### src/rtl/arrow_game_engine.sv
// Arrow game engine: scrolling arrow queue, beat-synchronous button judgement,
// score and combo counters. Feeds the 7-segment display block directly.
module arrow_game_engine #(
    parameter int unsigned STATE_BITS  = 1,
    parameter int unsigned RANDOM_BITS = 6,
    parameter int unsigned SCORE_MAX   = 9999,
    parameter int unsigned ARROW_NONE  = 20
) (
    input  logic                  clk,
    input  logic                  rst,
    input  logic                  metronome_clk,
    input  logic [STATE_BITS:0]   state,
    input  logic                  btn_up,
    input  logic                  btn_down,
    input  logic                  btn_left,
    input  logic                  btn_right,
    output logic [4:0]            cur_arrow0,
    output logic [4:0]            cur_arrow1,
    output logic [4:0]            cur_arrow2,
    output logic [4:0]            cur_arrow3,
    output logic [13:0]           score,
    output logic [13:0]           combo_count,
    output logic                  hit_pulse,
    output logic                  miss_pulse
);

    localparam logic [STATE_BITS:0] StGame  = (STATE_BITS + 1)'(0);
    localparam logic [STATE_BITS:0] StReset = (STATE_BITS + 1)'(2);

    localparam logic [4:0]  ArrowNone  = 5'(ARROW_NONE);
    localparam logic [4:0]  ArrowFirst = 5'd10;
    localparam logic [13:0] ScoreMax   = 14'(SCORE_MAX);

    localparam logic [RANDOM_BITS-1:0] LfsrSeed = RANDOM_BITS'(1);

    // Button bit order is {up, down, left, right} throughout.
    function automatic logic [3:0] required_mask(input logic [4:0] code);
        logic [3:0] m;
        case (code)
            5'd10:   m = 4'b1000;
            5'd11:   m = 4'b0100;
            5'd12:   m = 4'b0010;
            5'd13:   m = 4'b0001;
            5'd14:   m = 4'b1100;
            5'd15:   m = 4'b1010;
            5'd16:   m = 4'b1001;
            5'd17:   m = 4'b0110;
            5'd18:   m = 4'b0101;
            5'd19:   m = 4'b0011;
            default: m = 4'b0000;
        endcase
        return m;
    endfunction

    // State registers
    logic [2:0]             sync_q,     sync_d;
    logic [3:0]             btn_prev_q, btn_prev_d;
    logic [3:0]             mask_q,     mask_d;
    logic [RANDOM_BITS-1:0] lfsr_q,     lfsr_d;
    logic [4:0]             arrow0_q,   arrow0_d;
    logic [4:0]             arrow1_q,   arrow1_d;
    logic [4:0]             arrow2_q,   arrow2_d;
    logic [4:0]             arrow3_q,   arrow3_d;
    logic [13:0]            score_q,    score_d;
    logic [13:0]            combo_q,    combo_d;
    logic                   hit_q,      hit_d;
    logic                   miss_q,     miss_d;

    logic                   clear;
    logic                   in_game;
    logic                   beat;
    logic [3:0]             btn_lvl;
    logic [3:0]             btn_edge;
    logic [3:0]             front_req;
    logic                   front_empty;
    logic [RANDOM_BITS-1:0] lfsr_mod;
    logic [4:0]             new_arrow;

    // RESET state behaves exactly like the rst pin, including the sync chain.
    assign clear   = rst || (state == StReset);
    assign in_game = (state == StGame);

    assign beat     = sync_q[1] & ~sync_q[2];
    assign btn_lvl  = {btn_up, btn_down, btn_left, btn_right};
    assign btn_edge = btn_lvl & ~btn_prev_q;

    assign front_req   = required_mask(arrow3_q);
    assign front_empty = (arrow3_q == ArrowNone);

    assign lfsr_mod  = lfsr_q % RANDOM_BITS'(11);
    assign new_arrow = ArrowFirst + 5'(lfsr_mod);

    // Next-state: beat judgement, queue shift, mask accumulation, counters.
    always_comb begin
        sync_d     = {sync_q[1:0], metronome_clk};
        // Previous button levels track in every state, so a press held across
        // a pause is not re-detected as a fresh edge on resume.
        btn_prev_d = btn_lvl;
        mask_d     = mask_q;
        lfsr_d     = lfsr_q;
        arrow0_d   = arrow0_q;
        arrow1_d   = arrow1_q;
        arrow2_d   = arrow2_q;
        arrow3_d   = arrow3_q;
        score_d    = score_q;
        combo_d    = combo_q;
        hit_d      = 1'b0;
        miss_d     = 1'b0;

        if (in_game) begin
            if (beat) begin
                // Judge the window that just closed; this cycle's edges open the next one.
                if (!front_empty) begin
                    if (mask_q == front_req) begin
                        hit_d   = 1'b1;
                        score_d = (score_q < ScoreMax) ? score_q + 14'd1 : score_q;
                        combo_d = (combo_q < ScoreMax) ? combo_q + 14'd1 : combo_q;
                    end else begin
                        miss_d  = 1'b1;
                        combo_d = '0;
                    end
                end else if (mask_q != 4'b0000) begin
                    miss_d  = 1'b1;
                    combo_d = '0;
                end

                arrow3_d = arrow2_q;
                arrow2_d = arrow1_q;
                arrow1_d = arrow0_q;
                arrow0_d = new_arrow;
                lfsr_d   = {lfsr_q[RANDOM_BITS-2:0],
                            lfsr_q[RANDOM_BITS-1] ^ lfsr_q[RANDOM_BITS-2]};
                mask_d   = btn_edge;
            end else begin
                mask_d = mask_q | btn_edge;
            end
        end
    end

    // Register update with synchronous clear from rst or the RESET state.
    always_ff @(posedge clk) begin
        if (clear) begin
            sync_q     <= '0;
            btn_prev_q <= '0;
            mask_q     <= '0;
            lfsr_q     <= LfsrSeed;
            arrow0_q   <= ArrowNone;
            arrow1_q   <= ArrowNone;
            arrow2_q   <= ArrowNone;
            arrow3_q   <= ArrowNone;
            score_q    <= '0;
            combo_q    <= '0;
            hit_q      <= 1'b0;
            miss_q     <= 1'b0;
        end else begin
            sync_q     <= sync_d;
            btn_prev_q <= btn_prev_d;
            mask_q     <= mask_d;
            lfsr_q     <= lfsr_d;
            arrow0_q   <= arrow0_d;
            arrow1_q   <= arrow1_d;
            arrow2_q   <= arrow2_d;
            arrow3_q   <= arrow3_d;
            score_q    <= score_d;
            combo_q    <= combo_d;
            hit_q      <= hit_d;
            miss_q     <= miss_d;
        end
    end

    assign cur_arrow0  = arrow0_q;
    assign cur_arrow1  = arrow1_q;
    assign cur_arrow2  = arrow2_q;
    assign cur_arrow3  = arrow3_q;
    assign score       = score_q;
    assign combo_count = combo_q;
    assign hit_pulse   = hit_q;
    assign miss_pulse  = miss_q;

endmodule

### config.mk
export PLATFORM = ihp-sg13g2
export DESIGN_NAME = arrow_game_engine
export DESIGN_NICKNAME = d
export VERILOG_FILES = /design/src/rtl/arrow_game_engine.sv
export SDC_FILE = /design/constraint.sdc
export NUM_CORES = 1
export LEC_CHECK = 0
export BUFFER_PORTS_ARGS = -buffer_cell sg13g2_buf_2
export CAP_MARGIN = 20
export CORE_MARGIN = 24
export CORE_UTILIZATION = 50
export CTS_BUF_LIST = sg13g2_buf_8
export DETAILED_ROUTE_END_ITERATION = 8
export PLACE_DENSITY = 0.72
export REMOVE_ABC_BUFFERS = 1
export SLEW_MARGIN = 5
export SYNTH_ARGS = -nofsm -noshare
export SYNTH_HDL_FRONTEND = slang
export SYNTH_SLANG_ARGS = --single-unit
### constraint.sdc
create_clock -name clk -period 1.5 [get_ports clk]
set_clock_uncertainty 0.05 [all_clocks]
set_input_delay 0.225 -clock clk [delete_from_list [all_inputs] [get_ports clk]]
set_output_delay 0.225 -clock clk [all_outputs]
set_load 0.05 [all_outputs]
After elaboration in Yosys (flattened, before gate mapping)
Memory sizes are Yosys's and may differ from the RTL's. A register that Yosys moved wholly into a read port is not among the register bits.
Cells that the tools add are included.
{"block": "word_totals", "ff_bits": 67, "romBits": 128, "inputBits": 9, "wordCells": 52, "mem_count": 1}
{"name": "(no name shown)", "depth": 32, "width": 4, "read_ports": 1, "rd_ports_with_merged_regs": 1, "write_ports": 0, "line": "39", "text": "case (code)"}
{"block": "op_classes", "n_addsub": 3, "n_div": 1, "magnitude_cmp": 2, "n_eq_ne": 5, "n_mux": 11, "n_bitwise": 9, "reduce_logical": 8}
{"cell": "14-bit two-way mux", "count": 4}
{"cell": "14-bit by 1-bit adder with 14-bit output, second input constant", "count": 2}
{"cell": "14-bit less-than comparator, second input constant", "count": 2}
{"cell": "5-bit two-way mux", "count": 2}
{"cell": "6-bit by 4-bit modulo with 6-bit output, second input constant", "count": 1}
{"cell": "4-bit by 5-bit adder with 5-bit output, first input constant", "count": 1}
{"cell": "5-bit == test, second input constant", "count": 1}
{"cell": "5-bit AND reduction", "count": 1}
{"cell": "4-bit bitwise AND", "count": 1}
{"cell": "4-bit == test", "count": 1}
{"cell": "1-bit two-way mux", "count": 4}
{"cell": "4-bit two-way mux", "count": 1}
{"cell": "1-bit NOT", "count": 4}
{"cell": "4-bit NOT", "count": 1}
{"cell": "4-bit OR", "count": 1}
{"cell": "4-bit AND reduction", "count": 1}
{"cell": "4-bit nonzero test", "count": 1}
{"cell": "4-bit OR reduction", "count": 1}
{"cell": "3-bit by 2-bit != test with 1-bit output, second input constant", "count": 1}
{"cell": "3-bit OR reduction", "count": 1}
{"cell": "2-bit == test, second input constant", "count": 1}
{"cell": "2-bit zero test", "count": 1}
{"cell": "2-bit by 1-bit != test with 1-bit output, second input constant", "count": 1}
{"cell": "2-bit AND reduction", "count": 1}
{"cell": "other kinds (3)", "count": 3}

Depth between registers and ports, before layout
Gate-level depths: netlist (run 1).
{"block": "logic_depth", "word_depth": 5, "mapped_depth": 9, "mapped_depth_nobuf": 6}

Least setup slack after synthesis (run 1)
No wires, ideal clock.
{"block": "synth_path", "path_type": "reg2reg", "startpoint": "reg score_q[1], in the netlist score[1]", "endpoint": "reg score_q[12], in the netlist score[12]", "setup_time_ns": 0.128, "t_arrival_ns": 1.256, "t_required_ns": 1.322, "slack_ns": 0.066, "stages_incl_launch_ff": 8, "synth_period_minus_slack_ns": 1.434, "path_cell_list": "dfrbpq_1 > and4_1 > nand4_1 > or2_1 > buf_1 > nor4_1 > nand3b_1 > o21ai_1"}
{"block": "synth_between", "elab_chain_len": 2, "word_cells_on_any_way": 3, "classes_between": "1 x add/sub; 1 x order compare; 1 x reduce/logical"}
{"item": "from (decl)", "line": "64", "text": "logic [13:0] score_q, score_d;"}
{"item": "from (signal assigned)", "line": "164", "text": "score_q <= score_d;"}
{"item": "14-bit less-than comparator", "line": "116", "text": "score_d = (score_q < ScoreMax) ? score_q + 14'd1 : score_q;"}
{"item": "5-bit AND reduction (no line)"}
Several ways; a longest one is shown, not always the timed one.
A chain may end at the register's enable or synchronous reset.

Final worst setup path (run 1)
{"block": "layout_path", "startpoint": "reg mask_q[2]", "endpoint": "reg score_q[4], in the netlist score[4]"}
{"block": "layout_between", "elab_chain_len": 2}
{"item": "from (decl)", "line": "58", "text": "logic [3:0] mask_q, mask_d;"}
{"item": "from (signal assigned)", "line": "158", "text": "mask_q <= mask_d;"}
{"item": "4-bit == test", "line": "114", "text": "if (mask_q == front_req) begin"}
{"item": "5-bit AND reduction (no line)"}
No other way between the ends.

==> results of run 1 <==
[kinds of logic (layout without fill, tap and decap cells)]
family,count (synthesis),after routing,share of synthesized area (%)
other,1,71,0.102
xor gates and xnor gates,21,21,4.28
and+or+nand+nor,211,211,26.6
DFF,71,71,48.9
AOI/OAI and AO/OA,95,95,13.2
muxes,5,5,1.27
buffers and inverters,54,157,5.61
[power by group]
part           total [mW]  internal [mW]  switching [mW]
logic               0.110         0.0328          0.0776
registers            2.55           2.55         0.00531
clock network        1.36          0.841           0.523
total                4.03           3.42           0.606
[area by class of cell]
type / instances / area [um^2] / area share [%]
Inverter: 18 / 98.0 / 1.12
Sequential cell: 71 / 3480 / 39.7
Clock inverter: 9 / 49.0 / 0.559
Tie cell: 71 / 515 / 5.88
Timing Repair Buffer: 113 / 945 / 10.8
Multi-Input combinational cell: 332 / 3270 / 37.4
Clock buffer: 17 / 401 / 4.58
[through the flow]
stage,setup TNS [ns],cells
2_1_floorplan,-4.47,492
3_3_place_gp,0,601
3_5_place_dp,0,601
4_1_cts,0,627
5_1_grt,-0.0325,631
6_report,0,631
[flip-flops by register name (all words and copies together), names as in the netlist, 5 cells and up]
register     flops
lfsr_q           6
combo_count     14
score           14
cur_arrow3       5
cur_arrow2       5
cur_arrow1       5
cur_arrow0       5
[worst max-delay path: stages (launching register included)]
cell,delay (ns)
dfrbpq_1,0.20
xor2_1,0.12
nor4_2,0.20
nand3_1,0.14
buf_4,0.13
buf_2,0.12
nor4_2,0.13
xnor2_1,0.12
nor2_1,0.05
[cells in the final DEF (no fill, tap or decap)]
cell type	n
xnor2_1	13
nor4_1	11
a21oi_2	7
nor4_2	5
or4_1	3
or2_1	3
nand3b_1	1
and4_1	4
inv_1	27
buf_4	1
nor2_2	2
tiehi	71
a221oi_1	2
buf_8	17
nor2_1	35
o21ai_1	36
or3_1	7
and3_1	2
nor2b_1	18
nand2_1	58
buf_2	65
a22oi_1	7
nor3_2	2
nand4_1	8
buf_1	47
xor2_1	8
and2_1	8
a21o_1	5
dfrbpq_1	71
nor3_1	14
nand2b_1	7
a21oi_1	38
nand2_2	1
mux2_1	5
nand3_1	22
[how the worst max path moves through the flow]
| stage | depth (start not counted) | to |
|---|---|---|
| after floorplan | 6 | combo_count[1]$_SDFFE_PP0P_ |
| after global placement | 8 | score[4]$_SDFFE_PP0P_ |
| after detailed placement | 8 | score[4]$_SDFFE_PP0P_ |
| after CTS | 8 | score[4]$_SDFFE_PP0P_ |
| after global routing | 7 | score[13]$_SDFFE_PP0P_ |
| final | 8 | score[4]$_SDFFE_PP0P_ |
[what timing repair did]
item	4_1_cts	5_1_grt
endpoints found under the setup margin	0	14
gates resized for setup	0	6
hold endpoints to repair	0	0
setup buffers	0	4
[layer usage]
| metal | GRT usage (%) | vias to the layer above | wire (um) |
|---|---|---|---|
| Metal3 | 10.6 | 105 | 5990 |
| Metal5 | 0 | - | 13 |
| Metal2 | 17.6 | 1590 | 7310 |
| Metal4 | 0.0634 | 5 | 512 |
| Metal1 | - | 1893 | - |
==> results.json, run 1 <==
{
  "htreeDepth": 4,
  "grtUsageTotal_pct": 6.85,
  "grt_pass1_vias": 3623,
  "rrSetupSlack_ns": 0.12,
  "reg2regPathDepth": 8,
  "syn_area_mm2": 0.00712,
  "cts_made_buffers": 17,
  "place.gp.congestion": 0.511,
  "critical_path.max_fanout": 8,
  "area_delta_synth_final_pct": 23.1,
  "holdWs_ns": 0.0995,
  "postLayoutCellArea_mm2": 0.00876,
  "critPathLaunchType": "register",
  "p_leak_nw": 328,
  "min_period_over_period_pct": 92.0,
  "clock-sinks": 71,
  "hp-class": "in2reg",
  "endpoint_kind": "register",
  "slew_violations": 0,
  "die_w_um": 167,
  "timing.fmax_mhz": 724,
  "utilization_pct": 64.9,
  "io_buffer_count": 58,
  "ys_warn_count": 1,
  "cts_tree": "built",
  "grt_pass1_wl_um": 22600,
  "firstDrtPassIters": 4,
  "yosys_most_used_dff": "dfrbpq_1",
  "post_dp_cell_area_mm2": 0.00824,
  "r2r_end": "score[4]$_SDFFE_PP0P_",
  "pin_count": 59,
  "drv_fanout": 1,
  "fin_total_pwr_mw": 4.03,
  "die_area_mm2": 0.0280,
  "fillers": 737,
  "crit_type": "reg2reg",
  "synthCells": 458,
  "cts_buffer_depth": 2,
  "crit_start": "mask_q[2]$_SDFFE_PP0P_",
  "drive_gt1_share_pct": 15.8,
  "yosysTopAreaCellShare_pct": 48.9,
  "synth_cell_type_count": 34,
  "antenna_left": 0,
  "outcome": "complete, but fails checks",
  "syn_area_per_cell_um2": 15.5,
  "place_ws_ns": 0.0729,
  "min_path_cells": 2,
  "netlist_top_cells_count": "dfrbpq_1 (71), nand2_1 (59), a21oi_1 (38)",
  "power_density_mw_per_mm2": 460,
  "synth.most_common_cell": "dfrbpq_1",
  "crit_arrival_ns": 1.43,
  "rows": 30,
  "hp-start": "metronome_clk",
  "hold_end": "sync_q[0]$_SDFF_PP0_",
  "core_mm2": 0.0135,
  "clk_latency_ns": 0.22,
  "diodes": 0,
  "die_y_um": 167,
  "ir_drop_v": 0.0104,
  "ys_ff_latch": 71,
  "r2r-start": "mask_q[2]$_SDFFE_PP0P_",
  "clockRootBuffer": "buf_8",
  "violations": "max-fanout violations",
  "yosysSeqAreaShare_pct": 48.9,
  "via_per_inst": 5.69,
  "cts.clk_slew.worst_paths_ns": 0.03,
  "cts_hold_buffers": 0,
  "period_minus_slack_ns": 1.38,
  "grt_max_degree": 17,
  "final-hold-violation-count": 0,
  "remaining_drc_errors": 0,
  "synthTopCellsByArea": "dfrbpq_1 (49%), nand2_1 (6.0%), a21oi_1 (4.8%), o21ai_1 (4.6%), nor2_1 (3.6%)",
  "setup_viol": 0,
  "wl_per_cell_um": 21.9,
  "critPathRequiredTime_ns": 1.55,
  "maxCapViolCount": 0,
  "dr.first_iter.drc_count": 246,
  "routed_wl_um": 13800,
  "grt_overflow": 0,
  "route.vias.total": 3593,
  "final_nets": 633,
  "grt_antenna_before_repair": 0,
  "max_slew.worst_pin.slew_ns": 0.333,
  "synth.largest_area_cell": "dfrbpq_1",
  "grt_setup_unrepaired": "true",
  "max-slew-margin-rel_pct": 86.7,
  "start_util_pct": 52.7,
  "num_tap_cells": 0,
  "setup_ws_ns": 0.120,
  "hpwlAfterDp_um": 10800
}
Note: power is estimated with default switching activity, not from simulation.
==> run 2: changes to the inputs <==
- RECOVER_POWER: not set -> 100
==> run 2 against run 1 <==
The flow still finishes with violations (max-fanout violations). Cell area shrank 0.87%. Total power is essentially flat. Critical path depth stayed put. Via count decreased by 0.72%. Die area did not move. Fmax hardly changed. First-iteration DRC count is the same. Sequential power barely moved. Utilization is 0.56 points lower. Worst setup slack got worse by 0.00065 ns. Count of clock-buffer cells in the layout unchanged. Largest power group unchanged.
==> results.json, run 2 (synthesized netlist as in run 1, its figures left out) <==
{
  "pin_count": 59,
  "final_common_cell": "buf_1",
  "grtUsageTotal_pct": 6.85,
  "cts_buffer_depth": 2,
  "max-slew-margin-rel_pct": 86.9,
  "start_util_pct": 52.7,
  "cts.clk_slew.worst_paths_ns": 0.03,
  "dr_wl_metal3_um": 5890,
  "final-hold-violation-count": 0,
  "critPathLaunchType": "register",
  "via_per_inst": 5.65,
  "gr-usage-metal4_pct": 0.0634,
  "area_delta_synth_final_pct": 22.1,
  "critical_path.max_fanout": 8,
  "cts_made_buffers": 17,
  "grt_pass1_wl_um": 22600,
  "htreeDepth": 4,
  "p_leak_nw": 326,
  "crit_arrival_ns": 1.43,
  "fin_total_pwr_mw": 4.03,
  "drv_fanout": 1,
  "slowest_stage": "dfrbpq_1",
  "remaining_drc_errors": 0,
  "r2r-start": "mask_q[2]$_SDFFE_PP0P_",
  "grt_pass1_vias": 3623,
  "die_w_um": 167,
  "rows": 30,
  "critPathTopFamily": "simple AND/OR/NAND/NOR gates",
  "crit_type": "reg2reg",
  "critPathRequiredTime_ns": 1.55,
  "power_density_mw_per_mm2": 463,
  "hp-start": "metronome_clk",
  "core_mm2": 0.0135,
  "slew_violations": 0,
  "slowest_delay_ns": 0.20,
  "grt_util_metal2_pct": 17.6,
  "hpwlAfterDp_um": 10800,
  "setup_viol": 0,
  "grt_max_degree": 17,
  "utilization_pct": 64.3,
  "maxCapViolCount": 0,
  "io_buffer_count": 58,
  "antenna_left": 0,
  "routed_wl_um": 13800,
  "use_metal3_pct": 10.6,
  "clockRootBuffer": "buf_8",
  "grt_antenna_before_repair": 0,
  "fin_setup_tns_ns": 0,
  "grt_overflow": 0,
  "ir_drop_v": 0.0103,
  "wl_metal2_um": 7310,
  "violations": "max-fanout violations",
  "holdWs_ns": 0.0999,
  "outcome": "complete, but fails checks",
  "path_cells": "xor2_1 > nor4_2 > nand3_1 > buf_4 > buf_2 > nor3_1 > xnor2_1 > nor2_1",
  "firstDrtPassIters": 4,
  "timing.fmax_mhz": 724,
  "mostFrequentLayoutCells": "buf_1 (89), dfrbpq_1 (71), tiehi (71)",
  "clk_latency_ns": 0.22,
  "hp-class": "in2reg",
  "wl_per_cell_um": 21.9,
  "diodes": 0,
  "die_area_mm2": 0.0280,
  "grt_busiest_layer": "Metal2",
  "final_nets": 633,
  "drive_gt1_share_pct": 9.19,
  "num_tap_cells": 0,
  "clock-sinks": 71,
  "cts_tree": "built",
  "endpoint_kind": "register",
  "min_period_over_period_pct": 92.1,
  "crit_start": "mask_q[2]$_SDFFE_PP0P_",
  "dr.first_iter.drc_count": 246,
  "dr_wl_metal4_um": 588,
  "route.vias.total": 3567,
  "die_y_um": 167,
  "max_slew.worst_pin.slew_ns": 0.329,
  "place.gp.congestion": 0.511,
  "cts_hold_buffers": 0,
  "path_buf_inv": 2,
  "grt_setup_unrepaired": "true",
  "period_minus_slack_ns": 1.38
}
-- run 2: cell types whose count changed in the layout (fill, tap and decap cells not counted) --
cell / before / now
buf_1: 47 / 89
buf_2: 65 / 23
-- run 2: per-stage QoR --
step	setup slack, ns	cells	cell area [um^2]
2_1_floorplan	-0.290	492	7320
3_3_place_gp	0.0860	601	8240
3_5_place_dp	0.0729	601	8240
4_1_cts	0.0658	627	8690
5_1_grt	-0.0107	631	8690
6_report	0.119	631	8690
-- run 2: final timing paths --
| check | end | slack, ns | cells past startpoint |
|---|---|---|---|
| setup / recovery | score[5]$_SDFFE_PP0P_ | 0.12 | 8 |
| hold / removal | sync_q[0]$_SDFF_PP0_ | 0.1 | 2 |
| setup reg to reg | score[5]$_SDFFE_PP0P_ | 0.12 | 8 |
| hold reg to reg | sync_q[1]$_SDFF_PP0_ | 0.21 | 1 |
-- run 2: area by class of cell --
type                       count  area [um^2]
sequential                    71         3480
tie                           71          515
inverter                      18         98.0
fill                         760         4810
clock inverter                 9         49.0
timing repair buffer         113          869
clock buffer                  17          401
multi-input combinational    332         3270
-- run 2: where the power goes --
part           internal (mW)  switching (mW)  total (mW)
clock                  0.841           0.523        1.36
sequential              2.55         0.00527        2.55
combinational         0.0322          0.0777       0.110
total                   3.42           0.606        4.03
-- run 2: routing by layer --
metal	part of all wire (%)	vias to the layer above
Metal5	0.23	-
Metal4	4.3	7
Metal3	43	102
Metal2	53	1565
Metal1	-	1893
-- run 2: timing repair --
| action | CTS | global route |
|---|---|---|
| gates resized for setup | 0 | 6 |
| setup buffers | 0 | 4 |
| endpoints found under the setup margin | 0 | 14 |
